### config.mk
export PLATFORM = ihp-sg13g2
export DESIGN_NAME = color_cmd_sequencer
export DESIGN_NICKNAME = d
export VERILOG_FILES = /design/src/rtl/color_cmd_sequencer.sv
export SDC_FILE = /design/constraint.sdc
export NUM_CORES = 1
export LEC_CHECK = 0
export BUFFER_PORTS_ARGS = -buffer_cell sg13g2_buf_2
export CORE_MARGIN = 20
export CORE_UTILIZATION = 55
export DETAILED_ROUTE_END_ITERATION = 16
export PLACE_DENSITY = 0.84
export REMOVE_ABC_BUFFERS = 1
export SLEW_MARGIN = 5
export SYNTH_ARGS = -nofsm -noshare
export SYNTH_HDL_FRONTEND = slang
export SYNTH_SLANG_ARGS = --single-unit
### constraint.sdc
create_clock -name clk -period 1.44 [get_ports clk]
set_input_delay 0 -clock clk [delete_from_list [all_inputs] [get_ports clk]]
set_output_delay 0 -clock clk [all_outputs]
set_load 0.05 [all_outputs]
### src/rtl/color_cmd_sequencer.sv
// rtl/color_cmd_sequencer.sv - queued symbol/hold command sequencer feeding the Color FSM input
// Optional issue counter enabled by defining COLOR_CMD_SEQUENCER_STATS_EN.
module color_cmd_sequencer #(
    parameter int          DEPTH     = 4,
    parameter int          HOLD_W    = 4,
    parameter logic [1:0]  IDLE_CODE = 2'h2
) (
    input  logic              clk,
    input  logic              rst,
    input  logic              cmd_valid,
    input  logic [1:0]        cmd_data,
    input  logic [HOLD_W-1:0] cmd_hold,
    output logic              cmd_ready,
    input  logic              flush,
    output logic [1:0]        out,
`ifdef COLOR_CMD_SEQUENCER_STATS_EN
    output logic [15:0]       issued_count,
`endif
    output logic              busy
);

    localparam int AW = $clog2(DEPTH);
    localparam int EW = 2 + HOLD_W;
    localparam logic [AW:0]       PTR_ONE  = 1;
    localparam logic [AW:0]       FULL_XOR = {1'b1, {AW{1'b0}}};
    localparam logic [HOLD_W-1:0] CNT_ONE  = 1;

    typedef enum logic [1:0] {S_IDLE, S_ISSUE, S_HOLD} state_t;

    logic [EW-1:0]     mem_q [DEPTH];
    logic [AW:0]       wr_ptr_q, rd_ptr_q;
    state_t            state_q;
    logic [1:0]        out_q;
    logic [HOLD_W-1:0] cnt_q, cur_hold_q;

    logic              empty, full, push, pop;
    logic [1:0]        head_data;
    logic [HOLD_W-1:0] head_hold;

    assign empty     = (wr_ptr_q == rd_ptr_q);
    assign full      = ((wr_ptr_q ^ rd_ptr_q) == FULL_XOR);
    assign cmd_ready = rst && !full;
    assign push      = cmd_valid && cmd_ready && !flush;
    assign {head_data, head_hold} = mem_q[rd_ptr_q[AW-1:0]];

    // Every path that leaves a symbol slot pops when a command is waiting.
    always_comb begin
        pop = 1'b0;
        if (rst && !flush && !empty) begin
            case (state_q)
                S_IDLE:  pop = 1'b1;
                S_ISSUE: pop = (cur_hold_q == '0);
                S_HOLD:  pop = (cnt_q == CNT_ONE);
                default: pop = 1'b0;
            endcase
        end
    end

    always_ff @(posedge clk) begin
        if (push) begin
            mem_q[wr_ptr_q[AW-1:0]] <= {cmd_data, cmd_hold};
        end
    end

    always_ff @(posedge clk) begin
        if (!rst || flush) begin
            wr_ptr_q <= '0;
            rd_ptr_q <= '0;
        end else begin
            if (push) wr_ptr_q <= wr_ptr_q + PTR_ONE;
            if (pop)  rd_ptr_q <= rd_ptr_q + PTR_ONE;
        end
    end

    always_ff @(posedge clk) begin
        if (!rst || flush) begin
            state_q    <= S_IDLE;
            out_q      <= IDLE_CODE;
            cnt_q      <= '0;
            cur_hold_q <= '0;
        end else if (pop) begin
            state_q    <= S_ISSUE;
            out_q      <= head_data;
            cur_hold_q <= head_hold;
            cnt_q      <= '0;
        end else begin
            out_q <= IDLE_CODE;
            case (state_q)
                S_ISSUE: begin
                    if (cur_hold_q != '0) begin
                        cnt_q   <= cur_hold_q;
                        state_q <= S_HOLD;
                    end else begin
                        state_q <= S_IDLE;
                    end
                end
                S_HOLD: begin
                    cnt_q <= cnt_q - CNT_ONE;
                    if (cnt_q == CNT_ONE) state_q <= S_IDLE;
                end
                default: state_q <= S_IDLE;
            endcase
        end
    end

    assign out  = out_q;
    assign busy = !empty || (state_q != S_IDLE);

`ifdef COLOR_CMD_SEQUENCER_STATS_EN
    logic [15:0] issued_q;

    // Counts every cycle spent in ISSUE, including one cut short by flush.
    always_ff @(posedge clk) begin
        if (!rst) begin
            issued_q <= '0;
        end else if (state_q == S_ISSUE && issued_q != 16'hFFFF) begin
            issued_q <= issued_q + 16'd1;
        end
    end

    assign issued_count = issued_q;
`endif

endmodule

Word-level counts from Yosys, hierarchy flattened
Memory sizes are Yosys's and may differ from the RTL's. A register that Yosys moved wholly into a read port is not among the register bits.
Cells that the tools add are included.
{"block": "word_totals", "regBits": 18, "ram_bits": 24, "inputBits": 10, "memories": 1}
{"memory": "mem_q", "words": 4, "word_bits": 6, "rd": 1, "rd_ports_with_merged_regs": 1, "write_ports": 1, "line_no": "30", "rtl": "logic [EW-1:0] mem_q [DEPTH];"}
{"block": "op_classes", "n_addsub": 3, "eq_ne": 8, "mux": 12, "n_bitwise": 2, "reduce_logical": 19}
{"op": "two-way mux 2 bit", "count": 4}
{"op": "case mux 4 bit (2 select lines)", "count": 1}
{"op": "adder 3 x 1 -> 3 bit (second input constant)", "count": 2}
{"op": "logical AND 1 bit", "count": 5}
{"op": "equality test 4 x 1 -> 1 bit (second input constant)", "count": 1}
{"op": "logical NOT 1 bit", "count": 4}
{"op": "logical NOT 4 bit", "count": 1}
{"op": "two-way mux 1 bit", "count": 4}
{"op": "two-way mux 4 bit", "count": 1}
{"op": "!= test 2 bit (second input constant)", "count": 2}
{"op": "case mux 2 bit (2 select lines)", "count": 1}
{"op": "nonzero test 2 bit", "count": 2}
{"op": "nonzero test 4 bit", "count": 1}
{"op": "OR reduction 2 bit", "count": 2}
{"op": "subtractor 4 x 1 -> 4 bit (second input constant)", "count": 1}
{"op": "equality test 3 bit", "count": 1}
{"op": "equality test 3 bit (second input constant)", "count": 1}
{"op": "!= test 3 bit (second input constant)", "count": 1}
{"op": "case mux 1 bit (3 select lines)", "count": 1}
{"op": "bitwise XOR 3 bit", "count": 1}
{"op": "equality test 2 x 1 -> 1 bit (second input constant)", "count": 1}
{"op": "equality test 2 bit (second input constant)", "count": 1}
{"op": "logical NOT 2 bit", "count": 1}
{"op": "logical OR 1 bit", "count": 2}
{"op": "other kinds (2)", "count": 2}

Depth between registers and ports, before layout
Gate-level depths: netlist (run 1).
{"block": "logic_depth", "depth_word": 8, "depth_mapped": 6, "depth_no_buf": 4}

Worst setup path before layout (run 1)
Ideal clock, no wire load.
{"block": "synth_timing", "kind": "reg-to-reg", "startpoint": "reg wr_ptr_q[0]", "endpoint": "reg rd_ptr_q[0]", "setup_time_ps": 122, "arrival_time_ps": 1063, "required_time_ps": 1318, "path_slack_ps": 255, "stages_incl_launch_ff": 6, "path_buffers": 1, "period_less_slack_ps": 1185, "path_cell_list": "dfrbpq_1 > xor2_1 > nor2_2 > a221oi_1 > buf_4 > mux2_1"}
{"block": "synth_via", "elab_chain_len": 4}
{"item": "from (decl)", "line_no": "31", "rtl": "logic [AW:0] wr_ptr_q, rd_ptr_q;"}
{"item": "from (signal assigned)", "line_no": "70", "rtl": "if (push) wr_ptr_q <= wr_ptr_q + PTR_ONE;"}
{"item": "equality test 3 bit", "line_no": "40", "rtl": "assign empty = (wr_ptr_q == rd_ptr_q);"}
{"item": "logical NOT 1 bit", "line_no": "49", "rtl": "if (rst && !flush && !empty) begin"}
{"item": "logical AND 1 bit", "line_no": "49"}
{"item": "two-way mux 1 bit", "line_no": "49"}
{"item": "to (signal assigned)", "line_no": "71", "rtl": "if (pop) rd_ptr_q <= rd_ptr_q + PTR_ONE;"}
{"item": "to (decl)", "line_no": "31"}
No other way between the ends.
A chain may end at the register's enable or synchronous reset.

Final worst setup path (run 1)
{"block": "layout_timing", "startpoint": "reg cnt_q[1]", "endpoint": "reg cur_hold_q[1]"}
{"block": "layout_via", "elab_chain_len": 3}
{"item": "from (decl)", "line_no": "34", "rtl": "logic [HOLD_W-1:0] cnt_q, cur_hold_q;"}
{"item": "from (signal assigned)", "line_no": "91", "rtl": "cnt_q <= cur_hold_q;"}
{"item": "from (signal assigned)", "line_no": "98", "rtl": "cnt_q <= cnt_q - CNT_ONE;"}
{"item": "equality test 4 x 1 -> 1 bit", "line_no": "53", "rtl": "S_HOLD: pop = (cnt_q == CNT_ONE);"}
{"item": "case mux 1 bit (3 select lines)", "line_no": "50", "rtl": "case (state_q)"}
{"item": "two-way mux 1 bit", "line_no": "49"}
{"item": "to (signal assigned)", "line_no": "84", "rtl": "cur_hold_q <= head_hold;"}
{"item": "to (decl)", "line_no": "34"}
No other way between the ends.

==> impl_results.md, run 1 <==
* Synthesized area at 0.00395 sq mm
* Post-synthesis register bit count at 44
* CP Max Fanout at 6
* Worst-Skew Late Latency at 220 ps
* Final ANT Viol Nets at 0
* Max-fanout violation count at 0
* Port-buffer cells at 13
* Routed Metal2 length at 3440 um
* Synth cell types at 33
* Crit Path Category: reg -> reg
* DR iter-0 viols at 99
* Clk network pwr share at 0.198
* Status: complete, no violations
* Layout cell share with drive strength beyond 1 at 0.125
* Largest net degree at the start of global routing at 9
* Max Fclk at 795 MHz
* Leakage at 152 nW
* Starting Density at 0.589
* TritonCTS clock tree: done
* Total CTS buffers at 9
* Wire length per cell at 23.1 um
* Commonest register cell after synthesis: dfrbpq_1
* Metal3 wire len at 2290 um
* Crit end category: flop
* Row cnt at 21
* Min setup slack post-route at 181 ps
* Max clock buf depth at 2
* DR DRC count at 0
* Fin crit share at 0.874
* First-pass GRT wire length at 9590 um
* Sequential fraction of the synthesis area at 0.546
* Slowest cell on crit path: or4_1
* R2r setup slk at 180 ps
* Worst Hold Class: in -> reg
* GP Congestion at 0.470
* Vias post-DR at 1459
* Sw Ratio at 0.152
* CTS sink cnt at 44
* Logic gate share of total power at 0.083
* Setup violations, final at 0
* Clk pin slew, worst setup/hold paths at 40 ps
* Die W at 125 um
* Arr. time, crit path at 1360 ps
* H-Tree Depth at 3
* Final net count at 263
* Clock Skew at 4.85 ps
* Area of the core at 0.00671 sq mm
* Slew Limit Fails at 0
* Fin crit period at 1260 ps
* Max-slew headroom at 0.873
* Worst Path Required at 1550 ps
* Setup TNS Final at 0 ps
* Cells after synthesis at 179
* Tapcells at 0
* Worst slew pin tran at 319 ps
* Antenna diodes at 0
* Total GRT Usage at 0.0553
* PwrDens at 541 mW/mm^2
* I/O pin cnt at 14
* Dpl ws at 121 ps
* Max-cap violations at 0
* DRT Pass-1 Iters at 4
* Vias per inst at 5.72
* Switch Pwr at 0.381 mW
* Seq pwr share at 0.719
* Pint at 2.12 mW
* Fillers at 320
* Final Hold Fails at 0
* Root cell of the clock tree: buf_4
* Fin Hold WS at 20.5 ps
* Syn. warnings at 1
* GR Overflow Total at 0
* Peak VDD IR at 0.00348 V
* CP max stage delay at 230 ps
* DP HPWL at 4400 um
* Vias in the first global route at 1486
* RSZ-0062 raised after global routing: false
* Max Used Layer: Metal4
* Routed Metal4 length at 169 um
* Synthesized area per cell at 22.1 sq um
* Worst path cell trace: nand2b_1 > or4_1 > a221oi_1 > buf_1 > mux2_2
* Worst setup SP type: flop
* Final WL at 5900 um
* Area of the die at 0.0156 sq mm
* DIE HEIGHT at 125 um
* Area grow syn2layout at 17.2%
* Initial antenna violation count at 0
routing by layer:
metal | GRT usage | vias to the layer above
Metal4 | 0.00211 | 0
Metal3 | 0.0744 | 23
Metal5 | 0 | -
Metal1 | - | 800
Metal2 | 0.155 | 636
Yosys cell counts, drive strengths merged (5+ instances only):
cell type	count	area [sq um]
a21oi	5	45.4
nor2	9	72.6
o21ai	6	54.4
dfrbpq	44	2160
or3	5	67.1
mux2	32	584
mux4	6	229
and2	14	127
nor3	7	63.5
a221oi	6	87.1
buf	10	87.1
final timing paths:
kind | from | end | cells after the start
min | cmd_valid | wr_ptr_q[0] | 3
min reg2reg | mem_q[3][1] | mem_q[3][1] | 1
max reg2reg | cnt_q[1] | cur_hold_q[1] | 5
max | cnt_q[1] | cur_hold_q[1] | 5
cell families after synthesis:
group / count (synthesis) / synth area share
muxes: 38 / 0.206
DFF: 44 / 0.546
xor gates and xnor gates: 3 / 0.0110
other: 1 / 0.00184
buffers and inverters: 14 / 0.0280
and+or+nand+nor: 61 / 0.157
AOI/OAI and AO/OA: 18 / 0.0501
worst max-delay path: cells and delay by family, from the launching register on:
family	cells	cell delay, ps
mux	1	210
flops	1	210
compound gates	1	170
simple gates	2	340
buf+inv	1	200
per-stage QoR:
| step | total power [mW] | instances | cell area, sq um | utilization |
|---|---|---|---|---|
| 4_1_cts | 2.51 | 254 | 4610 | 0.688 |
| 2_1_floorplan | 1.96 | 212 | 4170 | - |
| 3_3_place_gp | 2.01 | 235 | 4360 | 0.651 |
| 5_1_grt | 2.58 | 255 | 4630 | 0.690 |
| 6_report | 2.50 | 255 | 4630 | 0.690 |
| 3_5_place_dp | 2.02 | 235 | 4360 | 0.651 |
layout by cell type, fill, tap and decap left out, drive strengths merged, types with 5 or more instances in the layout:
cell type and count:
nor2 9, or3 5, dfrbpq 44, mux4 6, o21ai 6, inv 8, tiehi 44, nor3 7
and2 14, buf 33, mux2 32, dlygate4sd3 6, a221oi 6, a21oi 5
power by group through the flow:
stage	logic (mW)	clock network, mW	registers [mW]
2_1_floorplan	0.151	0	1.81
3_3_place_gp	0.190	0	1.82
3_5_place_dp	0.195	0	1.82
4_1_cts	0.205	0.507	1.80
5_1_grt	0.225	0.551	1.80
6_report	0.208	0.496	1.80
state kept, by name, summed over array words and instances (netlist names), named ones only:
register	cells
wr_ptr_q	3
state_q	2
cnt_q	4
rd_ptr_q	3
mem_q	24
cur_hold_q	4
out	2
final cells by class:
cell class,count,area (sq um),area share
clock inverter,4,21.8,0.00470
sequential,44,2160,0.466
multi-input combinational,120,1670,0.362
clock buffer,9,131,0.0282
inverter,4,23.6,0.00510
tie,44,319,0.0690
timing repair buffer,30,303,0.0655
timing repair:
action / in CTS / in global routing
setup buffers: 0 / 1
endpoints found under the setup margin: 0 / 4
hold endpoints to repair: 23 / 0
hold buffers: 6 / 0
gates resized for setup: 0 / 0
Power figures use the tool's default switching activity.
==> run 2, diff against run 1 <==
==> constraint.sdc (replaced) <==
create_clock -name clk -period 1.5 [get_ports clk]
set_input_delay 0 -clock clk [delete_from_list [all_inputs] [get_ports clk]]
set_output_delay 0 -clock clk [all_outputs]
set_load 0.05 [all_outputs]
==> run 2 against run 1 <==
Effect of this change:
- sequential cell count did not move
- wire length shrank 4.7%
- die area stayed put
- via count up 2.8%
- sequential power fell by 4%
- first-iteration DRC count rose by 27%
- final cell count fell by 0.39%
- critical endpoint is now mem_q[0][2]
- final area shrank 0.31%
- worst hold slack got worse by 2.2 ps
==> impl_results.md, run 2 (same netlist as run 1, synthesis figures left out) <==
* Min setup slack post-route at 154 ps
* DR iter-0 viols at 126
* PwrDens at 520 mW/mm^2
* Worst Hold Class: in -> reg
* DP HPWL at 3980 um
* Slew Limit Fails at 0
* Seq pwr share at 0.719
* Final WL at 5620 um
* Fin crit period at 1350 ps
* Layout cell share with drive strength beyond 1 at 0.122
* TritonCTS clock tree: done
* Gr busiest metal: Metal2
* Setup violations, final at 0
* Root cell of the clock tree: buf_4
* Metal3 Use GR at 0.0797
* # Post-CTS Setup Buffers at 0
* Largest net degree at the start of global routing at 9
* Setup TNS Final at 0 ps
* Slowest cell on crit path: nand3_1
* Worst path cell trace: xor2_1 > or3_1 > nand3_1 > mux2_1
* CP max stage delay at 370 ps
* Worst Hold Depth at 3
* RSZ-0062 raised after global routing: false
* Post-Layout Inst Area at 0.00461 sq mm
* Vias in the first global route at 1512
* Worst slew pin tran at 386 ps
* Total CTS buffers at 9
* Vias post-DR at 1500
* Area of the core at 0.00671 sq mm
* Final Hold Fails at 0
* # resized after CTS at 0
* Port-buffer cells at 13
* Logic gate share of total power at 0.082
* Flip-flop count of the largest register after layout at 24
* GP Congestion at 0.470
* CTS sink cnt at 44
* Arr. time, crit path at 1450 ps
* Vias per inst at 5.91
* Number of buffers and inverters on the critical path at 0
* I/O pin cnt at 14
* Sw Ratio at 0.152
* Worst Path Required at 1600 ps
* First-pass GRT wire length at 9160 um
* CP Max Fanout at 8
* Initial antenna violation count at 0
* Leakage at 157 nW
* Max-slew headroom at 0.846
* DIE HEIGHT at 125 um
* H-Tree Depth at 3
* Switch Pwr at 0.364 mW
* Wire length per cell at 22.1 um
* Crit. path cell count at 4
* Placed Area at 0.00436 sq mm
* Fin crit share at 0.897
* Crit end category: flop
* Dpl ws at 175 ps
* Max clock buf depth at 2
* DR DRC count at 0
* Starting Density at 0.589
* Antenna diodes at 0
* Cell family with most CP delay: simple AND/OR/NAND/NOR gates
* Commonest cells after routing, fill and taps aside: dfrbpq_1, tiehi, mux2_1
* Clock Skew at 5.85 ps
* Crit Path Category: reg -> reg
* Clk network pwr share at 0.199
* GR Layer Usage Metal2 at 0.137
* Clk pin slew, worst setup/hold paths at 50 ps
* Die W at 125 um
* Peak VDD IR at 0.00599 V
* Final net count at 262
* Metal4 usage at 0
* Worst setup SP type: flop
* GR Overflow Total at 0
* Area of the die at 0.0156 sq mm
* Worst-Skew Late Latency at 220 ps
* Max-cap violations at 0
* Max Fclk at 743 MHz
* Area grow syn2layout at 16.9%
* Final ANT Viol Nets at 0
* DRT Pass-1 Iters at 4
* Row cnt at 21
* Pint at 2.04 mW
* Max-fanout violation count at 0
* Reg2Reg Depth at 4
* Total GRT Usage at 0.0524
* Tapcells at 0
* Status: complete, no violations
* CTS Hold Bufs at 6
==> run 2: changes by cell type in the layout (fill, tap and decap cells not counted) <==
cell	delta
buf_4	-1
==> run 2: per-stage QoR <==
stage                     utilization  std cells  power, mW  hold slack, ps
after floorplan                     -        212       1.88             118
after global placement          0.651        235       1.93             218
after detailed placement        0.651        235       1.93             217
after CTS                       0.688        254       2.42            6.68
after global routing            0.688        254       2.48            10.2
final                           0.688        254       2.40            18.3
==> run 2: layout make-up <==
cell class / count / area, sq um
flip-flops and latches: 44 / 2160
fillers: 300 / 2090
multi-input cells: 120 / 1670
tie cells: 44 / 319
repair buffers: 29 / 288
clock buffers: 9 / 131
inverters: 4 / 23.6
clock inverters: 4 / 21.8
==> run 2: power by group through the flow <==
| stage | logic [mW] | registers (mW) | clock network, mW |
|---|---|---|---|
| after global routing | 0.212 | 1.73 | 0.534 |
| after detailed placement | 0.184 | 1.75 | 0 |
| after global placement | 0.182 | 1.74 | 0 |
| after floorplan | 0.145 | 1.74 | 0 |
| final | 0.196 | 1.73 | 0.478 |
| after CTS | 0.195 | 1.73 | 0.496 |
==> run 2: tightest hold or removal path: cells and delay by family <==
kind	cells	cell delay, ps
AO/OA/AOI/OAI	1	60
AND/OR/NAND/NOR	1	50
buffers and inverters	1	90
==> run 2: worst paths after layout <==
check                   start           to  slack [ps]
setup reg to reg  wr_ptr_q[0]  mem_q[0][2]         150
hold / removal      cmd_valid  wr_ptr_q[0]          20
hold reg to reg   mem_q[0][4]  mem_q[0][4]         320
setup / recovery  wr_ptr_q[0]  mem_q[0][2]         150
==> run 2: per-layer routing <==
layer	wire length, um	vias up
Metal1	-	804
Metal2	3000	660
Metal3	2420	34
Metal4	179	2
Metal5	16	-
==> run 3, diff against run 2 <==
--- a/config.mk
+++ b/config.mk
@@ -6,9 +6,10 @@
 export NUM_CORES = 1
 export LEC_CHECK = 0
 export BUFFER_PORTS_ARGS = -buffer_cell sg13g2_buf_2
-export CORE_MARGIN = 20
+export CORE_MARGIN = 24
 export CORE_UTILIZATION = 55
 export DETAILED_ROUTE_END_ITERATION = 16
+export GPL_TIMING_DRIVEN = 0
 export PLACE_DENSITY = 0.84
 export REMOVE_ABC_BUFFERS = 1
 export SLEW_MARGIN = 5
==> run 3 against run 2 <==
Effect of this change:
- clock power is 1% higher
- final area is 1.3% higher
- die area is 13% higher
- sequential share of layout area is 0.62 points lower
- utilization is 0.92 points higher
- power is 0.62% higher
- clock skew is 2.1 ps lower
- highest routed layer is now Metal4
- sequential power hardly changed
- global-route usage is 0.33 points lower
==> impl_results.md, run 3 (same netlist as run 1, synthesis figures left out) <==
* Status: complete, no violations
* Arr. time, crit path at 1500 ps
* H-Tree Depth at 3
* Vias in the first global route at 1560
* Fin crit period at 1380 ps
* CTS sink cnt at 44
* Worst Hold Class: in -> reg
* Clk pin slew, worst setup/hold paths at 40 ps
* Slowest cell on crit path: dfrbpq_1
* Clock Skew at 3.80 ps
* Worst path cell trace: xor2_1 > nor2_2 > a221oi_1 > buf_1 > mux2_2
* Die W at 133 um
* I/O pin cnt at 14
* DIE HEIGHT at 133 um
* Max-slew headroom at 0.880
* Number of buffers and inverters on the critical path at 1
* Crit end category: flop
* Antenna diodes at 0
* DP HPWL at 4310 um
* TritonCTS clock tree: done
* DRT Pass-1 Iters at 4
* Wire length per cell at 22.8 um
* Commonest cells after routing, fill and taps aside: dfrbpq_1, tiehi, mux2_1
* # resized after CTS at 0
* Initial antenna violation count at 0
* Starting Density at 0.589
* Area of the die at 0.0176 sq mm
* RSZ-0062 raised after global routing: false
* Flip-flop count of the largest register after layout at 24
* Final WL at 5870 um
* Leakage at 155 nW
* Tapcells at 0
* Worst slew pin tran at 302 ps
* CP Max Fanout at 8
* Root cell of the clock tree: buf_4
* # placed instances at 233
* Area of the core at 0.00671 sq mm
* End-of-flow core utilization at 0.697
* Final ANT Viol Nets at 0
* Final Hold Fails at 0
* First-pass GRT wire length at 9640 um
* Worst Path Required at 1610 ps
* Setup violations, final at 0
* Layout cell share with drive strength beyond 1 at 0.132
* Total CTS buffers at 9
* Max clock buf depth at 2
* Final net count at 265
* CP max stage delay at 270 ps
* Fin crit share at 0.923
* Port-buffer cells at 13
* DR DRC count at 0
* Cell family with most CP delay: flip-flops
* GP Congestion at 0.472
* Peak VDD IR at 0.00267 V
* Total GRT Usage at 0.0491
* Vias post-DR at 1471
* PwrDens at 517 mW/mm^2
* Max Fclk at 722 MHz
* DR iter-0 viols at 85
* Crit Path Category: reg -> reg
* GR Overflow Total at 0
* Final instance count without filler cells at 257
* Max-fanout violation count at 0
* Largest net degree at the start of global routing at 9
* Vias per inst at 5.72
* Area grow syn2layout at 18.4%
* Worst setup SP type: flop
* Slew Limit Fails at 0
* Worst-Skew Late Latency at 230 ps
* Max-cap violations at 0
* Row cnt at 21
run 3: worst paths after layout:
| path | start | endpoint | slack (ps) | cells past startpoint |
|---|---|---|---|---|
| setup reg to reg | wr_ptr_q[0] | flop | 120 | 5 |
| hold / removal | rst | state_q[1] | 80 | 4 |
| setup / recovery | wr_ptr_q[0] | flop | 120 | 5 |
| hold reg to reg | mem_q[3][4] | mem_q[3][4] | 320 | 1 |
run 3: what timing repair did:
item,in CTS,in global routing
setup endpoints to repair,13,6
endpoints found under the hold margin,26,0
gates cloned,0,0
hold buffers,8,0
pin swaps,2,1
setup buffers,2,1
run 3: final cells by class:
class	count	area (sq um)
fill	292	2030
timing repair buffer	32	350
sequential	44	2160
tie	44	319
clock buffer	9	131
multi-input combinational	120	1670
inverter	4	23.6
clock inverter	4	21.8
run 3: through the flow:
stage	total power [mW]	setup slack [ps]	area [sq um]	hold WS (ps)	setup TNS (ps)
after floorplan	1.88	72.8	4170	118	0
after global placement	1.92	-257	4290	216	-3350
after detailed placement	1.94	-109	4350	216	-883
after CTS	2.43	22.1	4660	72.1	0
after global routing	2.51	4.34	4680	85.0	0
final	2.42	116	4680	79.2	0
run 3: worst register-to-register path: cells and delay by family, from the launching register on:
kind	cells	stage delay, ps
flops	1	270
buf+inv	1	250
compound gates	1	240
mux	1	230
xor+xnor	1	190
simple gates	1	90
run 3: report_power, final:
| part | switching, mW | internal (mW) |
|---|---|---|
| Clock | 0.257 | 0.228 |
| Sequential | 0.0359 | 1.69 |
| Combinational | 0.0831 | 0.121 |
run 3: metal layers:
| metal | GRT usage | vias to the layer above | wire length, um |
|---|---|---|---|
| Metal1 | - | 807 | - |
| Metal2 | 0.127 | 639 | 3330 |
| Metal3 | 0.0753 | 25 | 2430 |
| Metal4 | 0 | 0 | 115 |
| Metal5 | 0 | - | 0 |
